**src/rtl/vga_timing_gen.sv**
```systemverilog
// VGA raster timing: pixel-rate divider, horizontal/vertical counters,
// sync generation and blanking of the renderer colour channels.
module vga_timing_gen #(
  parameter int unsigned WIDTH    = 10,
  parameter int unsigned CLK_DIV  = 4,
  parameter int unsigned H_ACTIVE = 640,
  parameter int unsigned H_FP     = 16,
  parameter int unsigned H_SYNC   = 96,
  parameter int unsigned H_BP     = 48,
  parameter int unsigned V_ACTIVE = 480,
  parameter int unsigned V_FP     = 10,
  parameter int unsigned V_SYNC   = 2,
  parameter int unsigned V_BP     = 33,
  parameter logic        SYNC_POL = 1'b0
) (
  input  logic             clk,
  input  logic             rst,
  input  logic [3:0]       vgaRed,
  input  logic [3:0]       vgaGreen,
  input  logic [3:0]       vgaBlue,
  output logic             pixel_clock,
  output logic             pixel_tick,
  output logic [WIDTH-1:0] hor_pix,
  output logic [WIDTH-1:0] ver_pix,
  output logic             video_on,
  output logic             line_start,
  output logic             frame_start,
  output logic             HS,
  output logic             VS,
  output logic [11:0]      vgaRGB
);

  localparam int unsigned H_TOTAL = H_ACTIVE + H_FP + H_SYNC + H_BP;
  localparam int unsigned V_TOTAL = V_ACTIVE + V_FP + V_SYNC + V_BP;
  localparam int unsigned DIV_W   = $clog2(CLK_DIV);
  localparam int unsigned XW      = WIDTH + 1;

  localparam logic [DIV_W-1:0] DIV_LAST = DIV_W'(CLK_DIV - 1);
  localparam logic [DIV_W-1:0] DIV_HALF = DIV_W'(CLK_DIV / 2);
  localparam logic [WIDTH-1:0] H_LAST   = WIDTH'(H_TOTAL - 1);
  localparam logic [WIDTH-1:0] V_LAST   = WIDTH'(V_TOTAL - 1);

  // Decode bounds carry one extra bit so a sync pulse ending exactly at
  // 2^WIDTH still compares correctly.
  localparam logic [XW-1:0] H_ACT_E = XW'(H_ACTIVE);
  localparam logic [XW-1:0] HS_BEG  = XW'(H_ACTIVE + H_FP);
  localparam logic [XW-1:0] HS_END  = XW'(H_ACTIVE + H_FP + H_SYNC);
  localparam logic [XW-1:0] V_ACT_E = XW'(V_ACTIVE);
  localparam logic [XW-1:0] VS_BEG  = XW'(V_ACTIVE + V_FP);
  localparam logic [XW-1:0] VS_END  = XW'(V_ACTIVE + V_FP + V_SYNC);

  logic [DIV_W-1:0] div_cnt;
  logic [DIV_W-1:0] div_nxt;
  logic [WIDTH-1:0] hor_nxt;
  logic [WIDTH-1:0] ver_nxt;
  logic [XW-1:0]    hor_ext;
  logic [XW-1:0]    ver_ext;
  logic             h_wrap;
  logic             v_wrap;
  logic             hs_nxt;
  logic             vs_nxt;
  logic             on_nxt;

  // Next divider count, wrapping at CLK_DIV-1.
  always_comb begin
    div_nxt = (div_cnt == DIV_LAST) ? '0 : div_cnt + 1'b1;
  end

  // Next raster position, applied only on a pixel tick.
  always_comb begin
    h_wrap  = (hor_pix == H_LAST);
    v_wrap  = h_wrap && (ver_pix == V_LAST);
    hor_nxt = h_wrap ? '0 : hor_pix + 1'b1;
    ver_nxt = ver_pix;
    if (h_wrap) begin
      ver_nxt = (ver_pix == V_LAST) ? '0 : ver_pix + 1'b1;
    end
  end

  // Sync and active-area decode of the next position, so the registered
  // flags line up with the registered coordinates.
  always_comb begin
    hor_ext = {1'b0, hor_nxt};
    ver_ext = {1'b0, ver_nxt};
    hs_nxt  = ((hor_ext >= HS_BEG) && (hor_ext < HS_END)) ? SYNC_POL : ~SYNC_POL;
    vs_nxt  = ((ver_ext >= VS_BEG) && (ver_ext < VS_END)) ? SYNC_POL : ~SYNC_POL;
    on_nxt  = (hor_ext < H_ACT_E) && (ver_ext < V_ACT_E);
  end

  // Clock divider: count, tick strobe and 50% duty pixel clock.
  always_ff @(posedge clk or posedge rst) begin
    if (rst) begin
      div_cnt     <= '0;
      pixel_tick  <= 1'b0;
      pixel_clock <= 1'b0;
    end else begin
      div_cnt     <= div_nxt;
      pixel_tick  <= (div_nxt == DIV_LAST);
      pixel_clock <= (div_nxt >= DIV_HALF);
    end
  end

  // Raster counters, sync/strobe outputs and colour capture on each tick.
  always_ff @(posedge clk or posedge rst) begin
    if (rst) begin
      hor_pix     <= '0;
      ver_pix     <= '0;
      video_on    <= 1'b1;
      line_start  <= 1'b0;
      frame_start <= 1'b0;
      HS          <= ~SYNC_POL;
      VS          <= ~SYNC_POL;
      vgaRGB      <= '0;
    end else begin
      line_start  <= 1'b0;
      frame_start <= 1'b0;
      if (pixel_tick) begin
        hor_pix     <= hor_nxt;
        ver_pix     <= ver_nxt;
        HS          <= hs_nxt;
        VS          <= vs_nxt;
        video_on    <= on_nxt;
        line_start  <= h_wrap;
        frame_start <= v_wrap;
        // Uses the pre-update video_on: the sample belongs to the pixel
        // that was on screen during the period just ending.
        vgaRGB      <= video_on ? {vgaRed, vgaGreen, vgaBlue} : '0;
      end
    end
  end

endmodule
```
**config.mk**
```make
export PLATFORM = asap7
export DESIGN_NAME = vga_timing_gen
export DESIGN_NICKNAME = d
export VERILOG_FILES = /design/src/rtl/vga_timing_gen.sv
export SDC_FILE = /design/constraint.sdc
export NUM_CORES = 1
export LEC_CHECK = 0
export ABC_CLOCK_PERIOD_IN_PS = 258
export BUFFER_PORTS_ARGS = -buffer_cell BUFx2_ASAP7_75t_R
export CORE_ASPECT_RATIO = 1.4
export CORE_UTILIZATION = 30
export CORNER = TC
export CTS_CLUSTER_SIZE = 12
export DETAILED_ROUTE_END_ITERATION = 7
export GPL_ROUTABILITY_DRIVEN = 0
export SYNTH_ARGS = -nofsm -noshare
export SYNTH_HDL_FRONTEND = slang
export SYNTH_SLANG_ARGS = --single-unit
```
**constraint.sdc**
```tcl
# times in ps, capacitances in fF
create_clock -name clk -period 258 [get_ports clk]
set_input_delay 51.6 -clock clk [delete_from_list [all_inputs] [get_ports clk]]
set_output_delay 51.6 -clock clk [all_outputs]
set_load 2 [all_outputs]
```
==> results.cfg, run 1 <==
[logic_synthesis]
netlist_instances = 200
syn_area_um2 = 30.20
synth_comb_area_leader = simple AND/OR/NAND/NOR gates
synth_most_common_cell = INVx1
synth_compound_area_share_pct = 14.97
synth-seq-cells = 40
async_reset_ff_share_pct = 100.0
yosys-top-cells-area = DFFASRHQNx1, AO22x1, INVx1
synth_ff_type = DFFASRHQNx1
synthXorXnorAreaFrac_pct = 7.581
syn_avg_cell_area_um2 = 0.1510
synthAdderAreaFrac_pct = 0
ys_seq_area_share_pct = 50.22
synth_top_area_cell = DFFASRHQNx1
ys_warn_count = 1
synth_common_cells = INVx1, DFFASRHQNx1, AO22x1, OR3x1, NOR2x1
yosys.area_share.simple_pct = 18.93
yosys.area.top_type_share_pct = 50.22
ys_types = 29

[worst_setup_path]
path_buf_inv = 0
r2r_cells = 5
crit_family = simple AND/OR/NAND/NOR gates
reg2reg_slack_ps = -31
endpoint_kind = flop
slowest_stage = OR5x1
crit_path_end = ver_pix[6]
critPathMaxFanout = 6
startpoint_type = flop
cpPeakStageDelay_ps = 67
crit_top_cell = OR3x1
crit_required_ps = 298
cp-startpoint = hor_pix[4]
path_depth = 5
crit_arrival_ps = 329
worst-setup-path-type = flop to flop
crit_chain = OR5x1 -> OR3x1 -> OR3x1 -> OR3x1 -> XNOR2x2
r2r-start = hor_pix[4]
r2r_end = ver_pix[6]

[placed_design]
hpwl_um = 526.9
dp.cells = 413
place_ws_ps = -27.85
postPlaceCellArea_um2 = 41.49
io_buffers = 52

[timing]
setup_viol = 16
max_freq_mhz = 3461
period_needed_ps = 288.9
rsz0062_at_grt = true
finalClockSkew_ps = 3.004
tightest_slew_ps = 84.93
finalSetupTns_ps = -259.8
finalMaxSlewViolations = 0
final_hold_viol_count = 0
final.setup.worst_slack_ps = -30.94
post-route-period-util_pct = 112.0
slew_headroom_pct = 73.46
hold_slack_ps = 7.528

[hold_path]
hp-class = input port to asynchronous set/reset pin

[cells_and_area]
finalNonFillerCells = 427
antennaDiodeCount = 0
syn2layout_area_growth_pct = 43.07
multi_input_area_um2 = 12.73
utilization_pct = 44.17
stdcell_area_um2 = 43.20
nNetsFinal = 354
drive_above_1_share_pct = 41.06
n_fill_cell = 539
regArea_um2 = 15.16

[pwr]
p_seq_share_pct = 46.4
ir_drop_mv = 2.619
sw_frac_of_total_pct = 27.76
intPower_uw = 193.5
power_uw = 267.9
p_switching_uw = 74.37
p_per_area_nw_per_um2 = 6202
p_comb_share_pct = 7.8
clkPwrFrac_pct = 45.9
p_leak_nw = 38.42

[drt]
vias = 2331
wire_per_inst_um = 1.583
wl_m3_um = 365
ant_nets = 0
dr.pass1.iters = 3
dr_wl_m4_um = 51
m2_length_um = 237
via_per_inst = 5.459
highest_layer = M5
routed_wl_um = 676
dr.first_iter.drc_count = 54
drc = 0

[outcome]
status = complete, but fails checks
violations = setup timing

[floorplan]
die_w_um = 10.48
rows = 43
ioPinCount = 53
dieHeight_um = 13.87
start_util_pct = 30.87
core_um2 = 97.80
dieArea_um2 = 145.3

[global_routing]
grt_start_max_net_pins = 21
grt_pass1_vias = 2352
grt_first_pass_wirelength_um = 1090
grt_remaining_overflow = 0
gr-usage-all-layers_pct = 5.883

[clocking]
cts_tree = built
cts.clk_slew.worst_paths_ps = 24
cts_root_buf = BUFx4
numClockSinks = 40
numCtsBuffers = 5
clk_latency_ps = 56
htree_levels = 2
clk_path_buf_depth = 2

[job]
maxCapViolCount = 0
[power by group through the flow]
| stage | Sequential (mW) | Clock, mW | Combinational, mW |
|---|---|---|---|
| floorplan | 0.128 | 0 | 0.0124 |
| global placement | 0.128 | 0 | 0.0206 |
| detailed placement | 0.128 | 0 | 0.0208 |
| CTS | 0.124 | 0.125 | 0.0209 |
| global route | 0.124 | 0.131 | 0.0224 |
| finish | 0.124 | 0.123 | 0.0208 |
[cell type report]
class | count | area share (%)
clock buffers | 7 | 1.991
clock inverters | 1 | 0.1687
inverters | 41 | 4.185
tie cells | 40 | 4.050
well taps | 86 | 5.805
repair buffers | 102 | 19.24
multi-input cells | 110 | 29.46
flip-flops and latches | 40 | 35.10
[worst register-to-register path: stages, from the launching register on]
cell	delay, ps
DFFASRHQNx1	63
OR5x1	67
OR3x1	42
OR3x1	40
OR3x1	32
XNOR2x2	29
[registers in the layout, indices dropped and copies added, names as in the netlist, 2 cells and up]
register and cells:
div_cnt 2, hor_pix 10, vgaRGB 12, ver_pix 10
[cells in the final DEF (no fill, tap or decap), drive strengths merged]
| cell type | Yosys | routed |
|---|---|---|
| AO22 | 14 | 14 |
| XOR2 | 2 | 2 |
| NAND3 | 1 | 1 |
| AND2 | 5 | 5 |
| AND3 | 3 | 3 |
| OR5 | 5 | 5 |
| OR3 | 14 | 14 |
| AND5 | 2 | 2 |
| AND4 | 3 | 3 |
| NOR3 | 1 | 1 |
| AOI21 | 5 | 5 |
| OA22 | 1 | 1 |
| AO211 | 1 | 1 |
| NAND2 | 1 | 1 |
| OA21 | 4 | 4 |
| BUF | 8 | 109 |
| XNOR2 | 12 | 12 |
| OAI21 | 5 | 5 |
| INV | 41 | 42 |
| OR2 | 4 | 4 |
| AO32 | 1 | 1 |
| OR4 | 8 | 8 |
| AO21 | 7 | 7 |
| NOR2 | 11 | 11 |
| TIEHI | 1 | 40 |
| DFFASRHQN | 40 | 40 |
[repair_timing]
item	in CTS	in global routing
setup buffers	6	1
gates cloned	0	0
resized for setup	3	4
hold buffers	0	0
endpoints found under the setup margin	16	21
pin swaps	16	7
[kinds of logic (layout without fill, tap and decap cells)]
logic type,Yosys count,after routing
buffers and inverters,49,151
xor gates and xnor gates,14,14
other,1,40
and+or+nand+nor,58,58
AOI/OAI and AO/OA,38,38
DFF,40,40
[layer usage]
| metal | up-vias | global-route usage (%) |
|---|---|---|
| M4 | 26 | 1.998 |
| M5 | 0 | 1.923 |
| M6 | 0 | 0 |
| M3 | 109 | 13.66 |
| M2 | 1295 | 10.80 |
| M1 | 901 | - |
| M7 | - | 0 |
[worst min-delay path by stage]
stage	startpoint	cells after the start	endpoint	slack, ps
finish	rst	2	frame_start	8
global route	rst	2	frame_start	7
CTS	rst	2	frame_start	8
detailed placement	div_cnt[0]	0	div_cnt[0]	52
global placement	div_cnt[0]	0	div_cnt[0]	51
floorplan	div_cnt[0]	0	div_cnt[0]	49
Power figures use the tool's default switching activity.
==> run 2: changes to the inputs <==
--- a/config.mk
+++ b/config.mk
@@ -5,6 +5,7 @@
 export SDC_FILE = /design/constraint.sdc
 export NUM_CORES = 1
 export LEC_CHECK = 0
+export ABC_AREA = 1
 export ABC_CLOCK_PERIOD_IN_PS = 258
 export BUFFER_PORTS_ARGS = -buffer_cell BUFx2_ASAP7_75t_R
 export CORE_ASPECT_RATIO = 1.4
==> run 2 against run 1 <==
  * The flow still finishes with violations (setup timing)
  * Setup slack improved by 16 ps
  * Synthesized area grew 16%
  * Final cell count rose by 16%
  * Sequential power hardly changed
  * Sequential share of layout area shrank 4.6 points
  * Clock power down 7%
  * Design area is 15% higher
  * Critical path type unchanged
==> results.cfg, run 2 <==
[worst_setup_path]
critPathMaxFanout = 4
cpPeakStageDelay_ps = 78
slowest_stage = DFFASRHQNx1
endpoint_kind = flop
startpoint_type = flop
crit_required_ps = 297
crit_top_cell = NOR2x2
crit_arrival_ps = 312
worst-setup-path-type = flop to flop
crit_chain = NOR2x1 -> NAND2x1 -> NOR2x1 -> NAND2x1 -> NOR2x2 -> NOR2x2 -> BUFx3 -> NOR2x2 -> NOR3x1 -> OAI21x1
r2r_cells = 10

[drt]
routed_wl_um = 776
dr.first_iter.drc_count = 23
via_per_inst = 5.167
drc = 0
ant_nets = 0
dr.pass1.iters = 3
vias = 2568
wire_per_inst_um = 1.561

[floorplan]
dieHeight_um = 14.77
dieArea_um2 = 164.2
start_util_pct = 30.99
rows = 46
die_w_um = 11.12
core_um2 = 112.7
ioPinCount = 53

[timing]
final_hold_viol_count = 0
post-route-period-util_pct = 105.6
tightest_slew_ps = 115.7
finalClockSkew_ps = 2.963
period_needed_ps = 272.5
final.setup.worst_slack_ps = -14.52
setup_viol = 8
max_freq_mhz = 3669
finalMaxSlewViolations = 0
rsz0062_at_grt = true
slew_headroom_pct = 63.83

[hold_path]
hold_path_depth = 2
hp-class = input port to flop

[cells_and_area]
antennaDiodeCount = 0
final_common_cell = BUFx3
largestRegisters = vgaRGB x12, hor_pix x10, ver_pix x10
largest_reg_flops = 12
layout_common_cells = BUFx3, BUFx2, DFFASRHQNx1, TIEHIx1, INVx1
drive_above_1_share_pct = 42.96
regMostFlops = vgaRGB
finalNonFillerCells = 497
nNetsFinal = 419
syn2layout_area_growth_pct = 42.59

[pwr]
ir_drop_mv = 1.678
p_per_area_nw_per_um2 = 5242
power_uw = 261.0
p_leak_nw = 47.50

[logic_synthesis]
async_reset_ff_share_pct = 100.0
syn_area_um2 = 34.92
ys_types = 27
yosys.area_share.simple_pct = 26.60
synth_top_area_cell = DFFASRHQNx1
synth_compound_area_share_pct = 15.11
synth_most_common_cell = INVx1
synthXorXnorAreaFrac_pct = 5.052
synthAdderAreaFrac_pct = 0
syn_avg_cell_area_um2 = 0.1386
synth_ff_type = DFFASRHQNx1
synth-seq-cells = 40
yosys.area.top_type_share_pct = 43.42
netlist_instances = 252
synth_common_cells = INVx1, DFFASRHQNx1, NOR2x1, NAND2x1
ys_warn_count = 1
ys_seq_area_share_pct = 43.42
yosys-top-cells-area = DFFASRHQNx1, NOR2x1, NAND2x1
synth_comb_area_leader = simple AND/OR/NAND/NOR gates

[outcome]
status = complete, but fails checks
violations = setup timing

[clocking]
cts.clk_slew.worst_paths_ps = 23
clk_latency_ps = 56
numCtsBuffers = 5
htree_levels = 2
clk_path_buf_depth = 2
cts_tree = built
numClockSinks = 40
cts_hold_buf = 0
cts_root_buf = BUFx4

[placed_design]
io_buffers = 52
hpwl_um = 621.8
place_ws_ps = -28.76
dp.cells = 478

[global_routing]
grt_remaining_overflow = 0
grt_pass1_vias = 2510
grt_start_max_net_pins = 31
gr-usage-all-layers_pct = 5.917
grt_first_pass_wirelength_um = 1210

[job]
maxCapViolCount = 0
[run 2: changes by cell type after synthesis, sizes merged, moves of 5 or more]
| cell | delta |
|---|---|
| NOR2 | +31 |
| XNOR2 | -12 |
| XOR2 | +9 |
| NAND2 | +26 |
| OR4 | -7 |
| OR5 | -5 |
| INV | +9 |
| AOI21 | +5 |
| OR3 | -13 |
| AO21 | +6 |
[run 2: critical path, delay by kind of cell, from the launching register on]
family,cells,cell delay [ps]
and+or+nand+nor,8,139
buffers and inverters,1,21
DFF,1,78
AOI/OAI and AO/OA,1,16
[run 2: final cells by class]
class | count | area (um2)
tap | 92 | 2.683
tie | 40 | 1.750
clock buffer | 7 | 0.7873
fill | 628 | 62.88
sequential | 40 | 15.16
multi-input combinational | 151 | 16.87
timing repair buffer | 117 | 10.07
inverter | 50 | 2.464
[run 2: report_power, final]
group          internal, mW  total (mW)  switching (mW)
combinational       0.00846      0.0222          0.0137
sequential            0.123       0.124        0.000823
clock                0.0552       0.114          0.0593
[run 2: layer usage]
metal / vias to the layer above / routed length, um / track usage [%] / part of all wire (%)
M6: 0 / 0 / 0 / 0
M3: 86 / 427 / 13.41 / 55
M4: 42 / 34 / 1.500 / 4.4
M5: 0 / 50 / 2.496 / 6.4
M2: 1401 / 264 / 11.13 / 34
M1: 1039 / - / - / -
M7: - / 0 / 0 / 0
[run 2: metrics by stage]
stage	hold WS, ps	TNS [ps]	util [%]	area, um2
2_1_floorplan	49.84	-149.4	-	36.63
3_3_place_gp	51.33	-132.1	41.51	46.77
3_5_place_dp	52.07	-161.9	41.51	46.77
4_1_cts	10.40	-84.73	43.57	49.09
5_1_grt	7.883	-168.4	44.19	49.79
6_report	11.97	-64.02	44.19	49.79
[run 2: logic make-up after synthesis]
group	after synthesis
XOR/XNOR	11
AO/OA/AOI/OAI	47
other	1
AND/OR/NAND/NOR	93
buffers and inverters	60
flip-flops	40
[run 2: path summary, 6_finish.rpt]
path / start / end / slack, ps
setup / recovery: ver_pix[3] / video_on / -15
hold / removal: vgaBlue[1] / vgaRGB[1] / 12
setup reg to reg: ver_pix[3] / video_on / -15
hold reg to reg: div_cnt[0] / div_cnt[0] / 54
max in group asynchronous: rst / ver_pix[0] / 164
min in group asynchronous: rst / vgaRGB[5] / 16
[run 2: what timing repair did]
item | CTS | global route
setup buffers | 9 | 5
endpoints found under the setup margin | 14 | 18
pin swaps | 18 | 21
resized for setup | 18 | 15
==> run 3: changes to the inputs <==
--- a/config.mk
+++ b/config.mk
@@ -14,6 +14,7 @@
 export CTS_CLUSTER_SIZE = 12
 export DETAILED_ROUTE_END_ITERATION = 7
 export GPL_ROUTABILITY_DRIVEN = 0
+export GPL_TIMING_DRIVEN = 0
 export SYNTH_ARGS = -nofsm -noshare
 export SYNTH_HDL_FRONTEND = slang
 export SYNTH_SLANG_ARGS = --single-unit
==> run 3 against run 2 <==
  * The run still ends with setup timing unresolved
  * Largest power group unchanged
  * Critical endpoint is now ver_pix[9]
  * Core utilization up 1.3 points
  * Sequential cell count did not move
  * Die area stayed put
  * First-iteration DRC count is 96% higher
  * Sequential power barely moved
  * Critical path depth stayed put
  * Maximum frequency shrank 3.4%
  * Largest cell class unchanged
  * Non-clock buffer count up 3
==> results.cfg, run 3 (same netlist as run 2, synthesis figures left out) <==
[timing]
finalClockSkew_ps = 3.767
slew_headroom_pct = 66.18
rsz0062_at_grt = true
final_hold_viol_count = 0
finalSetupTns_ps = -134.0
final.setup.worst_slack_ps = -24.12
finalMaxSlewViolations = 0
post-route-period-util_pct = 109.3
max_freq_mhz = 3545
setup_viol = 11
tightest_slew_ps = 108.2
period_needed_ps = 282.1

[job]
maxCapViolCount = 0

[floorplan]
dieArea_um2 = 164.2
rows = 46
core_um2 = 112.7
die_w_um = 11.12
start_util_pct = 30.99
dieHeight_um = 14.77
ioPinCount = 53

[cells_and_area]
layout_common_cells = BUFx3, BUFx2, DFFASRHQNx1, TIEHIx1, INVx1
largestRegisters = vgaRGB x12, hor_pix x10, ver_pix x10
largest_reg_flops = 12
syn2layout_area_growth_pct = 46.93
drive_above_1_share_pct = 44.25
regArea_um2 = 15.16
stdcell_area_um2 = 51.31
antennaDiodeCount = 0
multi_input_area_um2 = 17.23
finalNonFillerCells = 501
final_common_cell = BUFx3
regMostFlops = vgaRGB
utilization_pct = 45.54
n_fill_cell = 623
nNetsFinal = 422

[worst_setup_path]
crit_required_ps = 298
crit_chain = BUFx3 -> NAND2x2 -> NOR2x1 -> NAND3x1 -> NOR2x2 -> BUFx3 -> AOI21x1 -> AOI21x1 -> BUFx3 -> AOI21x1
slowest_stage = DFFASRHQNx1
cpPeakStageDelay_ps = 75
crit_family = buffers and inverters
endpoint_kind = flop
crit_arrival_ps = 322
startpoint_type = flop
critPathMaxFanout = 4
path_buf_inv = 3
worst-setup-path-type = flop to flop

[drt]
dr.pass1.iters = 2
via_per_inst = 5.281
wire_per_inst_um = 1.577
ant_nets = 0
drc = 0
routed_wl_um = 790
vias = 2646
dr.first_iter.drc_count = 45

[clocking]
cts_tree = built
cts_root_buf = BUFx4
numCtsBuffers = 5
htree_levels = 2
cts.clk_slew.worst_paths_ps = 26
clk_latency_ps = 58
numClockSinks = 40
clk_path_buf_depth = 2

[placed_design]
postPlaceCellArea_um2 = 43.38
dp.cells = 436
hpwl_um = 553
io_buffers = 52

[global_routing]
grt_first_pass_wirelength_um = 1208
grt_pass1_vias = 2549
grt_start_max_net_pins = 23
grt_remaining_overflow = 0
gr-usage-all-layers_pct = 5.872

[outcome]
violations = setup timing
status = complete, but fails checks

[pwr]
p_per_area_nw_per_um2 = 5146
p_leak_nw = 51.44
ir_drop_mv = 2.290

[hold_path]
hp-class = input port to flop
==> run 3: changes by cell type in the layout (fill, tap and decap cells not counted), moves of 2 or more <==
cell	change
INVx2	-2
INVx3	+2
NAND2x2	+3
BUFx4f	+3
BUFx3	-9
BUFx12f	+3
NAND2x1	-3
BUFx6f	+4
==> run 3: final timing paths <==
path	from	to	slack, ps	cells after the start
worst max-delay path	ver_pix[0]	ver_pix[9]	-24	10
worst max register to register	ver_pix[0]	ver_pix[9]	-24	10
max in group asynchronous	rst	HS	160	3
min in group asynchronous	rst	vgaRGB[5]	13	2
worst min-delay path	vgaGreen[1]	vgaRGB[5]	10	2
worst min register to register	div_cnt[0]	div_cnt[0]	54	0
==> run 3: power breakdown <==
group / internal (mW) / leakage, nW / switching [mW]
Sequential: 0.123 / 6.51 / 0.000818
Combinational: 0.00808 / 43.9 / 0.0136
Clock: 0.0521 / 1.04 / 0.0660
Total: 0.184 / 51.4 / 0.0804
==> run 3: through the flow <==
stage	hold slack (ps)	power [mW]	worst slack (ps)
6_report	9.914	0.2640	-24.12
5_1_grt	6.780	0.2733	-33.46
4_1_cts	8.581	0.2665	-27.35
3_5_place_dp	52.22	0.1497	-60.80
3_3_place_gp	51.21	0.1483	-61.23
2_1_floorplan	49.84	0.1405	-38.33
==> run 3: what timing repair did <==
item                       4_1_cts  5_1_grt
hold buffers                     0        0
gates cloned                     1        0
setup buffers                   32       24
resized for setup               26       28
setup endpoints to repair       19       18
pin swaps                       19       31
==> run 3: cell type report <==
type                            count  share of cell area, %
Timing Repair Buffer              110                  19.35
Tie cell                           40                  3.410
Tap cell                           92                  5.229
Buffer                             10                  2.387
Clock inverter                      2                 0.3410
Sequential cell                    40                  29.55
Clock buffer                        6                  1.336
Inverter                           50                  4.803
Multi-Input combinational cell    151                  33.59
==> run 3: layer usage <==
metal  GRT usage (%)  up-vias  routed length [um]
M1                 -     1046                   -
M2             11.11     1443                 271
M3             13.24      113                 427
M4             1.573       44                  43
M5             2.394        0                  48
M6                 0        0                   0
M7                 0        -                   0
